==> src/rtl/hashcheck_initiator.sv <==
// hashcheck_initiator: serialises target-hash loads and candidate checks onto a hash-checker
// handshake. Define HASHCHECK_TIMEOUT_EN to add a resultrdy watchdog with a sticky ERR state.
module hashcheck_initiator #(
    parameter int MAX_HASHES     = 128,
    parameter int TIMEOUT_CYCLES = 64
) (
    input  logic         clk,
    input  logic         rst,
    input  logic         load_valid,
    input  logic [127:0] load_hash,
    output logic         load_ready,
    input  logic         cand_valid,
    input  logic [127:0] cand_hash,
    output logic         cand_ready,
    output logic         newrdy,
    output logic         checkrdy,
    output logic [127:0] hash,
    input  logic         resultrdy,
    input  logic         matchfound,
    output logic         res_valid,
    output logic         res_match,
    output logic [127:0] res_hash,
    output logic [7:0]   loaded_count,
    output logic         full
);

    localparam logic [7:0] MAX_CNT = 8'(MAX_HASHES);

    if (MAX_HASHES < 1 || MAX_HASHES > 255 || TIMEOUT_CYCLES < 1) begin : g_param_check
        $error("hashcheck_initiator: MAX_HASHES must be 1..255 and TIMEOUT_CYCLES >= 1");
    end

`ifdef HASHCHECK_TIMEOUT_EN
    typedef enum logic [2:0] {IDLE, LOAD_REQ, CHECK_REQ, WAIT_RES, DRAIN, ERR} state_t;
`else
    typedef enum logic [2:0] {IDLE, LOAD_REQ, CHECK_REQ, WAIT_RES, DRAIN} state_t;
`endif

    state_t state_q;
    state_t state_d;
    logic   is_check_q;
    logic   res_seen;

    // Only the first resultrdy cycle of a transaction counts; DRAIN absorbs the rest.
    assign res_seen = (state_q == WAIT_RES) && resultrdy;
    assign full     = (loaded_count == MAX_CNT);

`ifdef HASHCHECK_TIMEOUT_EN
    localparam int               TMO_W    = (TIMEOUT_CYCLES > 1) ? $clog2(TIMEOUT_CYCLES) : 1;
    localparam logic [TMO_W-1:0] TMO_LAST = TMO_W'(TIMEOUT_CYCLES - 1);

    logic [TMO_W-1:0] tmo_cnt_q;
    logic             tmo_hit;

    assign tmo_hit = (state_q == WAIT_RES) && !resultrdy && (tmo_cnt_q == TMO_LAST);

    always_ff @(posedge clk or posedge rst) begin
        if (rst) begin
            tmo_cnt_q <= '0;
        end else if ((state_q == WAIT_RES) && !resultrdy) begin
            tmo_cnt_q <= tmo_cnt_q + TMO_W'(1);
        end else begin
            tmo_cnt_q <= '0;
        end
    end
`endif

    always_ff @(posedge clk or posedge rst) begin
        if (rst) begin
            state_q <= IDLE;
        end else begin
            state_q <= state_d;
        end
    end

    always_comb begin
        state_d    = state_q;
        load_ready = 1'b0;
        cand_ready = 1'b0;
        newrdy     = 1'b0;
        checkrdy   = 1'b0;
        case (state_q)
            IDLE: begin
                // Loads win over candidates unless the table is full.
                if (!rst && load_valid && !full) begin
                    load_ready = 1'b1;
                    state_d    = LOAD_REQ;
                end else if (!rst && cand_valid) begin
                    cand_ready = 1'b1;
                    state_d    = CHECK_REQ;
                end
            end
            LOAD_REQ: begin
                newrdy  = 1'b1;
                state_d = WAIT_RES;
            end
            CHECK_REQ: begin
                checkrdy = 1'b1;
                state_d  = WAIT_RES;
            end
            WAIT_RES: begin
                if (resultrdy) begin
                    state_d = DRAIN;
                end
`ifdef HASHCHECK_TIMEOUT_EN
                else if (tmo_hit) begin
                    state_d = ERR;
                end
`endif
            end
            DRAIN: begin
                if (!resultrdy) begin
                    state_d = IDLE;
                end
            end
`ifdef HASHCHECK_TIMEOUT_EN
            ERR: begin
                state_d = ERR;
            end
`endif
            default: begin
                state_d = IDLE;
            end
        endcase
    end

    always_ff @(posedge clk or posedge rst) begin
        if (rst) begin
            hash         <= '0;
            res_hash     <= '0;
            is_check_q   <= 1'b0;
            res_valid    <= 1'b0;
            res_match    <= 1'b0;
            loaded_count <= '0;
        end else begin
            res_valid <= 1'b0;
            if (load_ready) begin
                hash       <= load_hash;
                is_check_q <= 1'b0;
            end else if (cand_ready) begin
                hash       <= cand_hash;
                res_hash   <= cand_hash;
                is_check_q <= 1'b1;
            end
            if (res_seen) begin
                if (is_check_q) begin
                    res_valid <= 1'b1;
                    res_match <= matchfound;
                end else if (!full) begin
                    loaded_count <= loaded_count + 8'd1;
                end
            end
`ifdef HASHCHECK_TIMEOUT_EN
            // A timed-out check still reports, as a miss, on entry to ERR.
            if (tmo_hit && is_check_q) begin
                res_valid <= 1'b1;
                res_match <= 1'b0;
            end
`endif
        end
    end

endmodule

==> config.mk <==
export PLATFORM = asap7
export DESIGN_NAME = hashcheck_initiator
export DESIGN_NICKNAME = d
export VERILOG_FILES = /design/src/rtl/hashcheck_initiator.sv
export SDC_FILE = /design/constraint.sdc
export NUM_CORES = 1
export LEC_CHECK = 0
export ABC_AREA = 1
export BUFFER_PORTS_ARGS = -buffer_cell BUFx2_ASAP7_75t_R
export CORE_AREA = 1 1 23.8 28.5
export CORNER = BC
export CTS_CLUSTER_DIAMETER = 5
export DETAILED_ROUTE_END_ITERATION = 10
export DIE_AREA = 0 0 24.8 29.5
export PLACE_DENSITY = 0.72
export SYNTH_ARGS = -nofsm -noshare
export SYNTH_HDL_FRONTEND = slang
export SYNTH_SLANG_ARGS = --single-unit
==> constraint.sdc <==
# times in ps, capacitances in fF
create_clock -name clk -period 910 [get_ports clk]
set_clock_uncertainty 20 [all_clocks]
set_input_delay 91 -clock clk [delete_from_list [all_inputs] [get_ports clk]]
set_output_delay 91 -clock clk [all_outputs]
set_load 10 [all_outputs]
==> results.yml, run 1 <==
global_route:
  grt_max_degree: 92
  grtUsageTotal_pct: 9.04
  grt.overflow.total: 0
  grt_pass1_vias: 14600
  grt_pass1_wl_um: 8400
timing:
  fmaxAchievable_mhz: 1780
  hold_viol_final: 0
  finalCritPeriodShare_pct: 61.8
  grt_setup_unrepaired: "no"
  tns_ps: 0
  finalMaxSlewViolations: 0
  min_period_ps: 562
  worstMarginPinSlew_ps: 320
  finalSetupViolCount: 0
  relSlewSlack_pct: 0.134
clock_network:
  cts_resized: 0
  cts_num_sinks: 270
  cts_inserted_buffers: 38
  path_clk_slew_ps: 10
  clk_latency_ps: 70
  htreeDepth: 2
  cts_tree: "built"
  clockBufferDepth: 3
  cts-root-buf: "BUFx8"
power_and_ir_drop:
  leakage_nw: 136
  p_per_area_mw_per_mm2: 11800
  vdd_drop_max_mv: 4.43
layout:
  antenna_cells: 0
  nNetsFinal: 2377
  drive_gt1_share_pct: 31.1
  final_core_util_pct: 45.1
  area_delta_synth_final_pct: 29.8
setup_path:
  crit_path_start_kind: "primary input"
  worstSetupEndpointType: "flop"
  arrival_ps: 591
  crit_type: "in2reg"
  required_ps: 939
  cp_max_fo: 67
  ff2ff_path_depth: 8
worst_hold_path:
  holdPathStages: 2
  hold_path.class: "in2reg"
detailed_routing:
  drtIter0Drc: 242
  routed_wl_um: 5570
  num_vias: 15100
  drt_pass1_iterations: 6
  route.detailed.drc: 0
  wl_per_cell_um: 2.37
  detail-route-antenna-nets: 0
  vias_per_cell: 6.44
die:
  std_cell_rows: 101
  ios: 533
  start_util_pct: 34.7
  die_y_um: 29.5
  dieArea_sq_um: 732
  fp.dieW_um: 24.8
  coreArea_sq_um: 620
logic_synthesis:
  avgSynthCellArea_sq_um: 0.162
  synthArstFlopShare_pct: 100
  ys_seq_area_share_pct: 47.5
  synthFlopType: "DFFASRHQNx1"
  postSynthCellCount: 1332
  synth_top_area_share_pct: 47.5
  ys_ff_latch: 270
  yosys_warnings: 1
  yosys.area.top_type: "DFFASRHQNx1"
  synth_area_leaders: "DFFASRHQNx1 48%, NAND3x1 17%, NAND2x1 11%, OAI21x1 7.5%, INVx1 5.6%"
  netlist_area_sq_um: 215
  synthDistinctLibCells: 27
run_status:
  status: "completed"
flow_run:
  maxCapViolCount: 0
placed_design:
  port_buffers: 532
  place_congestion: 0.578
  dp_hpwl_um: 4180
## flip-flops by register name (all words and copies together), names as in the netlist
signal / cells
hash: 128
is_check_q: 1
loaded_count: 8
res_hash: 128
res_match: 1
res_valid: 1
state_q: 3
## stage by stage
step / instance area [sq um] / setup slack [ps] / hold slack (ps) / power (mW) / std cells
6_report: 280 / 348 / 13.8 / 3.30 / 2347
5_1_grt: 280 / 357 / 9.64 / 3.39 / 2347
4_1_cts: 279 / 421 / 10.3 / 3.31 / 2346
3_5_place_dp: 263 / 358 / 18.1 / 2.62 / 2275
3_3_place_gp: 263 / 365 / 17.9 / 2.61 / 2275
2_1_floorplan: 227 / 295 / 16.9 / 2.31 / 1601
## path summary, 6_finish.rpt
kind / end / from / slack [ps]
max in group asynchronous: hash[65]$_DFFE_PP0P_ / rst / 664
min in group asynchronous: res_hash[18]$_DFFE_PP0P_ / rst / 17
worst max register to register: res_hash[28]$_DFFE_PP0P_ / loaded_count[0]$_DFFE_PP0P_ / 474
worst min-delay path: res_match$_DFFE_PP0P_ / matchfound / 14
worst min register to register: res_hash[52]$_DFFE_PP0P_ / res_hash[52]$_DFFE_PP0P_ / 18
worst max-delay path: hash[105]$_DFFE_PP0P_ / rst / 348
## synth_stat cells (3+ instances only)
library cell and n:
BUFx12f 22, XOR2x2 6, NAND3x2 30, AO21x1 3, AND2x2 4, BUFx3 32
INVx1 276, AND3x1 3, DFFASRHQNx1 270, NOR2x1 10, BUFx4f 3, NAND3x1 228
BUFx6f 11, BUFx2 7, OAI21x1 138, AOI21x1 3, NAND2x1 272
## critical path, stage by stage
cell	delay (ps)
BUFx2	10
BUFx2	16
INVx5	9
AND2x6	29
BUFx16f	36
BUFx3	55
OAI21x1	68
BUFx6f	34
NAND2x1	19
NAND3x1	20
## layout make-up
class	count	area, sq um
fillers	2833	340
flip-flops and latches	270	102
multi-input cells	709	89.9
repair buffers	549	40.8
clock buffers	51	14.2
inverters	277	12.2
tie cells	270	11.8
well taps	202	5.89
clock inverters	19	2.42
## what timing repair did
| action | in CTS | in global routing |
|---|---|---|
| hold buffers | 1 | 0 |
| setup buffers | 0 | 0 |
| hold endpoints to repair | 3 | 0 |
## cells in the final DEF, fill, tap and decap left out, types with 2 or more instances in the layout
master and count:
BUFx6f 6, AO21x1 3, INVx3 6, INVx1 275
NAND2x2 2, BUFx16f 37, NOR3x1 2, BUFx3 9
TIEHIx1 270, AND2x2 3, AND2x4 2, DFFASRHQNx1 270
INVx4 6, BUFx12 4, XOR2x2 6, NAND2x1 272
AOI21x1 3, OR2x2 2, NAND3x2 30, AND3x1 3
INVx5 6, NOR2x1 10, NAND3x1 228, BUFx8 9
BUFx2 535, CKINVDCx6p67 2, OAI21x1 138
## logic make-up after synthesis
family | Yosys count | synth area share [%]
and+or+nand+nor | 558 | 33.4
buffers and inverters | 352 | 10.8
DFF | 270 | 47.5
AOI/OAI and AO/OA | 145 | 7.82
xor gates and xnor gates | 6 | 0.447
other | 1 | 0.0203
## metal layers
layer | GRT usage [%] | routed length, um | share of wire, % | vias up
M1 | - | - | - | 5357
M2 | 20.0 | 1860 | 33 | 8167
M3 | 17.4 | 2570 | 46 | 1263
M4 | 3.87 | 753 | 14 | 337
M5 | 3.55 | 377 | 6.8 | 0
M6 | 0 | 0 | 0 | 0
M7 | 0 | 0 | 0 | -
## where the power goes
part           leakage (nW)  internal, mW  switching, mW  total [mW]
registers              30.8         0.749          0.132       0.881
clock network          15.5         0.449          0.235       0.685
logic                  89.9         0.458           1.28        1.74
Note: power is estimated with default switching activity, not from simulation.
==> run 2: changes to the inputs <==
--- a/config.mk
+++ b/config.mk
@@ -12,7 +12,7 @@
 export CTS_CLUSTER_DIAMETER = 5
 export DETAILED_ROUTE_END_ITERATION = 10
 export DIE_AREA = 0 0 24.8 29.5
-export PLACE_DENSITY = 0.72
+export PLACE_DENSITY = 0.7
 export SYNTH_ARGS = -nofsm -noshare
 export SYNTH_HDL_FRONTEND = slang
 export SYNTH_SLANG_ARGS = --single-unit
==> constraint.sdc (replaced) <==
# times in ps, capacitances in fF
create_clock -name clk -period 525 [get_ports clk]
set_clock_uncertainty 20 [all_clocks]
set_input_delay 52.5 -clock clk [delete_from_list [all_inputs] [get_ports clk]]
set_output_delay 52.5 -clock clk [all_outputs]
set_load 10 [all_outputs]
==> run 2 against run 1 <==
Effect of this change:
- the run now ends with slew limit unresolved
- clock power rose by 72%
- non-clock buffer count rose by 764
- setup slack got worse by 220 ps
- first-iteration DRC count rose by 24%
==> results.yml, run 2 (synthesis results as in run 1) <==
run_status:
  status: "complete, but fails checks"
  violations: "slew limit"
clock_network:
  clk_latency_ps: 70
  clockBufferDepth: 3
  cts_num_sinks: 270
  cts_tree: "built"
  postCtsSetupRepairBufs: 0
  htreeDepth: 2
  cts_inserted_buffers: 38
  cts-root-buf: "BUFx8"
  path_clk_slew_ps: 10
power_and_ir_drop:
  leakage_nw: 176
  vdd_drop_max_mv: 6.65
  p_per_area_mw_per_mm2: 18100
  p_total_mw: 6.10
die:
  die_y_um: 29.5
  dieArea_sq_um: 732
  std_cell_rows: 101
  coreArea_sq_um: 620
  ios: 533
  start_util_pct: 34.7
  fp.dieW_um: 24.8
timing:
  min_period_ps: 392
  grt_setup_unrepaired: "no"
  finalCritPeriodShare_pct: 74.8
  finalMaxSlewViolations: 6
  tns_ps: 0
  fmaxAchievable_mhz: 2550
  finalSetupViolCount: 0
  worstMarginPinSlew_ps: 322
  hold_viol_final: 0
  relSlewSlack_pct: -0.533
setup_path:
  cp_max_fo: 55
  arrival_ps: 320
  worstSetupEndpointType: "primary output"
  crit_type: "reg2out"
  crit_path_start_kind: "flop"
  r2r_setup_slack_ps: 190
  required_ps: 453
layout:
  reg_top3: "hash: 128 flops, res_hash: 128 flops, loaded_count: 8 flops"
  mostFrequentLayoutCells: "1288 x BUFx2, 275 x INVx1, 272 x NAND2x1"
  area_delta_synth_final_pct: 56.2
  fillers: 2473
  finalInstanceArea_sq_um: 336
  drive_gt1_share_pct: 49.2
  nNetsFinal: 3141
  final_common_cell: "BUFx2"
  antenna_cells: 0
  stdcell_count: 3111
placed_design:
  dp.cells: 2286
  dp_hpwl_um: 4270
  placed_cell_area_sq_um: 264
  place_congestion: 0.574
  port_buffers: 532
worst_hold_path:
  hold_path.class: "in2reg"
global_route:
  grt_pass1_wl_um: 9500
  grtUsageTotal_pct: 10.2
  grt.overflow.total: 0
  grt_pass1_vias: 17300
  grt_max_degree: 120
detailed_routing:
  detail-route-antenna-nets: 0
  num_vias: 19300
  drtIter0Drc: 300
  vias_per_cell: 6.19
  route.detailed.drc: 0
  wl_per_cell_um: 2.18
  drt_pass1_iterations: 4
  routed_wl_um: 6790
flow_run:
  maxCapViolCount: 0
## run 2: cell count changes in the layout (fill, tap and decap cells not counted), sizes merged
| cell | previous run | this run |
|---|---|---|
| BUF | 600 | 1361 |
| CKINVDC | 3 | 8 |
| INV | 293 | 291 |
## run 2: cell type report
| cell class | instances | area [sq um] | area share [%] |
|---|---|---|---|
| Timing Repair Buffer | 1313 | 96.9 | 28.8 |
| Tie cell | 270 | 11.8 | 3.51 |
| Inverter | 277 | 12.2 | 3.63 |
| Clock buffer | 48 | 13.3 | 3.96 |
| Clock inverter | 22 | 4.04 | 1.20 |
| Tap cell | 202 | 5.89 | 1.75 |
| Sequential cell | 270 | 102 | 30.4 |
| Multi-Input combinational cell | 709 | 89.9 | 26.7 |
## run 2: metal layers
metal | routed length [um] | vias up | share of wire, % | GRT usage [%]
M5 | 375 | 2 | 5.5 | 3.57
M3 | 3390 | 1803 | 50 | 21.0
M4 | 956 | 354 | 14 | 4.01
M6 | 0 | 0 | 0 | 0
M7 | 0 | - | 0 | 0.0687
M1 | - | 6887 | - | -
M2 | 2060 | 10200 | 30 | 21.2
## run 2: worst max-delay path, cell delays in order (launching register included)
cell         delay [ps]
DFFASRHQNx1          62
NAND2x2              21
NOR2x2               15
NAND2x2              13
AOI21x1              20
AND2x4               57
BUFx2                46
## run 2: worst paths after layout
kind,start,end,cells after the start
setup / recovery,loaded_count[0]$_DFFE_PP0P_,cand_ready,6
hold / removal,cand_hash[108],res_hash[108]$_DFFE_PP0P_,5
setup reg to reg,loaded_count[0]$_DFFE_PP0P_,res_hash[100]$_DFFE_PP0P_,7
hold reg to reg,res_hash[5]$_DFFE_PP0P_,res_hash[5]$_DFFE_PP0P_,1
max in group asynchronous,rst,hash[65]$_DFFE_PP0P_,6
min in group asynchronous,rst,res_hash[15]$_DFFE_PP0P_,5
## run 2: repair_timing
action	CTS	global route
hold endpoints to repair	273	210
resized for setup	0	0
hold buffers	472	282
## run 2: report_power, final
part / total [mW] / internal [mW] / switching [mW]
clock network: 1.18 / 0.746 / 0.435
registers: 1.53 / 1.30 / 0.236
logic: 3.38 / 1.04 / 2.35
total: 6.10 / 3.08 / 3.02
## run 2: stage by stage
stage	util, %	hold slack, ps	setup WS, ps
global route	54.3	0.142	116
floorplan	-	16.9	88.8
global placement	42.6	18.0	192
CTS	50.9	-23.3	127
finish	54.3	4.21	133
detailed placement	42.6	18.1	195
==> run 3: changes to the inputs <==
--- a/config.mk
+++ b/config.mk
@@ -12,7 +12,7 @@
 export CTS_CLUSTER_DIAMETER = 5
 export DETAILED_ROUTE_END_ITERATION = 10
 export DIE_AREA = 0 0 24.8 29.5
-export PLACE_DENSITY = 0.7
+export PLACE_DENSITY = 0.72
 export SYNTH_ARGS = -nofsm -noshare
 export SYNTH_HDL_FRONTEND = slang
 export SYNTH_SLANG_ARGS = --single-unit
==> constraint.sdc (replaced) <==
# times in ps, capacitances in fF
create_clock -name clk -period 320 [get_ports clk]
set_clock_uncertainty 20 [all_clocks]
set_input_delay 32 -clock clk [delete_from_list [all_inputs] [get_ports clk]]
set_output_delay 32 -clock clk [all_outputs]
set_load 10 [all_outputs]
==> run 3 against run 2 <==
Effect of this change:
- the flow now finishes without violations
- cell count increased by 10%
- sequential cell count unchanged
- register-to-register slack got worse by 170 ps
- non-clock buffer count increased by 321
- largest power group unchanged
- global-route usage decreased by 0.089 points
- clock power increased by 71%
- critical endpoint unchanged
- setup slack got worse by 130 ps
- worst hold slack got worse by 2.1 ps
- sequential power increased by 65%
==> results.yml, run 3 (synthesis results as in run 1) <==
die:
  start_util_pct: 34.7
  dieArea_sq_um: 732
  fp.dieW_um: 24.8
  coreArea_sq_um: 620
  die_y_um: 29.5
  std_cell_rows: 101
  ios: 533
setup_path:
  cp_slowest_cell: "DFFASRHQNx1"
  cp.depth: 6
  ff2ff_path_depth: 10
  required_ps: 268
  crit_type: "reg2out"
  worstSetupEndpointType: "primary output"
  cp_max_fo: 27
  max_stage_delay_ps: 57
  crit_path_cell_trace: "NAND2x1 -> NOR2x2 -> NAND2x2 -> AOI21x1 -> AND2x6 -> BUFx12f"
  arrival_ps: 260
  crit_path_start_kind: "flop"
  crit_family: "simple AND/OR/NAND/NOR gates"
  crit_buf_inv: 1
detailed_routing:
  wl_m2_um: 2100
  drt_pass1_iterations: 6
  wl_m4_um: 1070
  route.detailed.drc: 0
  detail-route-antenna-nets: 0
  drtIter0Drc: 333
  vias_per_cell: 6.14
  routed_wl_um: 7450
  wl_per_cell_um: 2.17
  num_vias: 21100
  m3_length_um: 3900
timing:
  worstMarginPinSlew_ps: 207
  min_period_ps: 312
  hold_ws_ps: 2.08
  finalCritPeriodShare_pct: 97.7
  relSlewSlack_pct: 35.2
  finalSetupViolCount: 0
  fmaxAchievable_mhz: 3200
  hold_viol_final: 0
  tns_ps: 0
  finalMaxSlewViolations: 0
layout:
  multi_input_area_sq_um: 90.0
  drive_gt1_share_pct: 54.3
  antenna_cells: 0
  mostFrequentLayoutCells: "1578 x BUFx2, 275 x INVx1, 272 x NAND2x1"
  final_core_util_pct: 58.1
  final_common_cell: "BUFx2"
  stdcell_count: 3432
  reg_top3: "hash: 128 flops, res_hash: 128 flops, loaded_count: 8 flops"
  seq_area_sq_um: 102
  fillers: 2226
  nNetsFinal: 3464
  area_delta_synth_final_pct: 67.1
flow_run:
  maxCapViolCount: 0
run_status:
  status: "completed"
placed_design:
  dp_hpwl_um: 4350
  dp.cells: 2312
  place_congestion: 0.592
  port_buffers: 532
clock_network:
  path_clk_slew_ps: 9
  cts_tree: "built"
  clockBufferDepth: 3
  cts_num_sinks: 270
  cts_inserted_buffers: 40
  cts-root-buf: "BUFx8"
  clk_latency_ps: 68
  htreeDepth: 2
power_and_ir_drop:
  swShare_pct: 47.8
  p_seq_share_pct: 23.9
  clkPwrFrac_pct: 19.1
  internal-power_mw: 5.53
  p_per_area_mw_per_mm2: 29400
  p_comb_share_pct: 57.1
  leakage_nw: 201
  p_total_mw: 10.6
  switchingPower_mw: 5.06
  vdd_drop_max_mv: 12.5
global_route:
  grt.overflow.total: 0
  grt_pass1_wl_um: 9480
  grt_pass1_vias: 17600
  grt_max_degree: 86
  grtUsageTotal_pct: 10.1
worst_hold_path:
  holdPathStages: 6
  hold_path.class: "in2reg"
## run 3: cell types whose count changed in the layout (fill, tap and decap cells not counted), moves of 2 or more
cell          before   now
BUFx12             3     7
BUFx2           1288  1578
BUFx3             16    42
BUFx6f            10    14
BUFx8              9    12
CKINVDCx12         2     0
CKINVDCx6p67       3     0
INVx3              5     9
INVx5              8     2
## run 3: per-layer routing
layer | vias up | share of wire (%) | global-route usage [%]
M7 | - | 0 | 0
M6 | 0 | 0 | 0
M5 | 0 | 5.0 | 3.23
M4 | 387 | 14 | 4.23
M3 | 1945 | 52 | 21.0
M2 | 11200 | 28 | 20.9
M1 | 7528 | - | -
## run 3: worst reg2reg max path, delay by kind of cell (launching register included)
family | cells | stage delay [ps]
buffers and inverters | 4 | 117
AND/OR/NAND/NOR | 4 | 78
flip-flops | 1 | 57
AO/OA/AOI/OAI | 2 | 21
## run 3: per-stage QoR
stage	setup slack [ps]	area, sq um
finish	7.51	360
global route	-1.17	360
CTS	2.55	318
detailed placement	50.2	266
global placement	53.8	266
floorplan	13.6	227
## run 3: repair_timing
action / in CTS / in global routing
endpoints found under the setup margin: 1 / 1
cloned: 0 / 0
hold buffers: 479 / 567
setup buffers: 1 / 3
resized for setup: 2 / 3
endpoints found under the hold margin: 377 / 226
## run 3: final cells by class
type	count	area share, %
Clock inverter	14	0.381
Inverter	277	3.39
Clock buffer	56	4.27
Sequential cell	270	28.4
Tie cell	270	3.28
Tap cell	202	1.64
Timing Repair Buffer	1634	33.6
Multi-Input combinational cell	709	25.0
## run 3: final timing paths
path / start / to / slack (ps)
max: loaded_count[4]$_DFFE_PP0P_ / cand_ready / 8
min: cand_hash[61] / hash[61]$_DFFE_PP0P_ / 2
max reg2reg: loaded_count[4]$_DFFE_PP0P_ / res_hash[42]$_DFFE_PP0P_ / 18
min reg2reg: res_hash[76]$_DFFE_PP0P_ / res_hash[76]$_DFFE_PP0P_ / 19
max in group asynchronous: rst / res_hash[23]$_DFFE_PP0P_ / 132
min in group asynchronous: rst / hash[68]$_DFFE_PP0P_ / 9
## run 3: power groups by stage
stage	Sequential, mW	Combinational, mW	Clock (mW)
floorplan	2.47	4.08	0
finish	2.53	6.04	2.02
detailed placement	2.52	4.99	0
CTS	2.51	5.44	2.02
global placement	2.51	4.96	0
global route	2.55	6.20	2.07
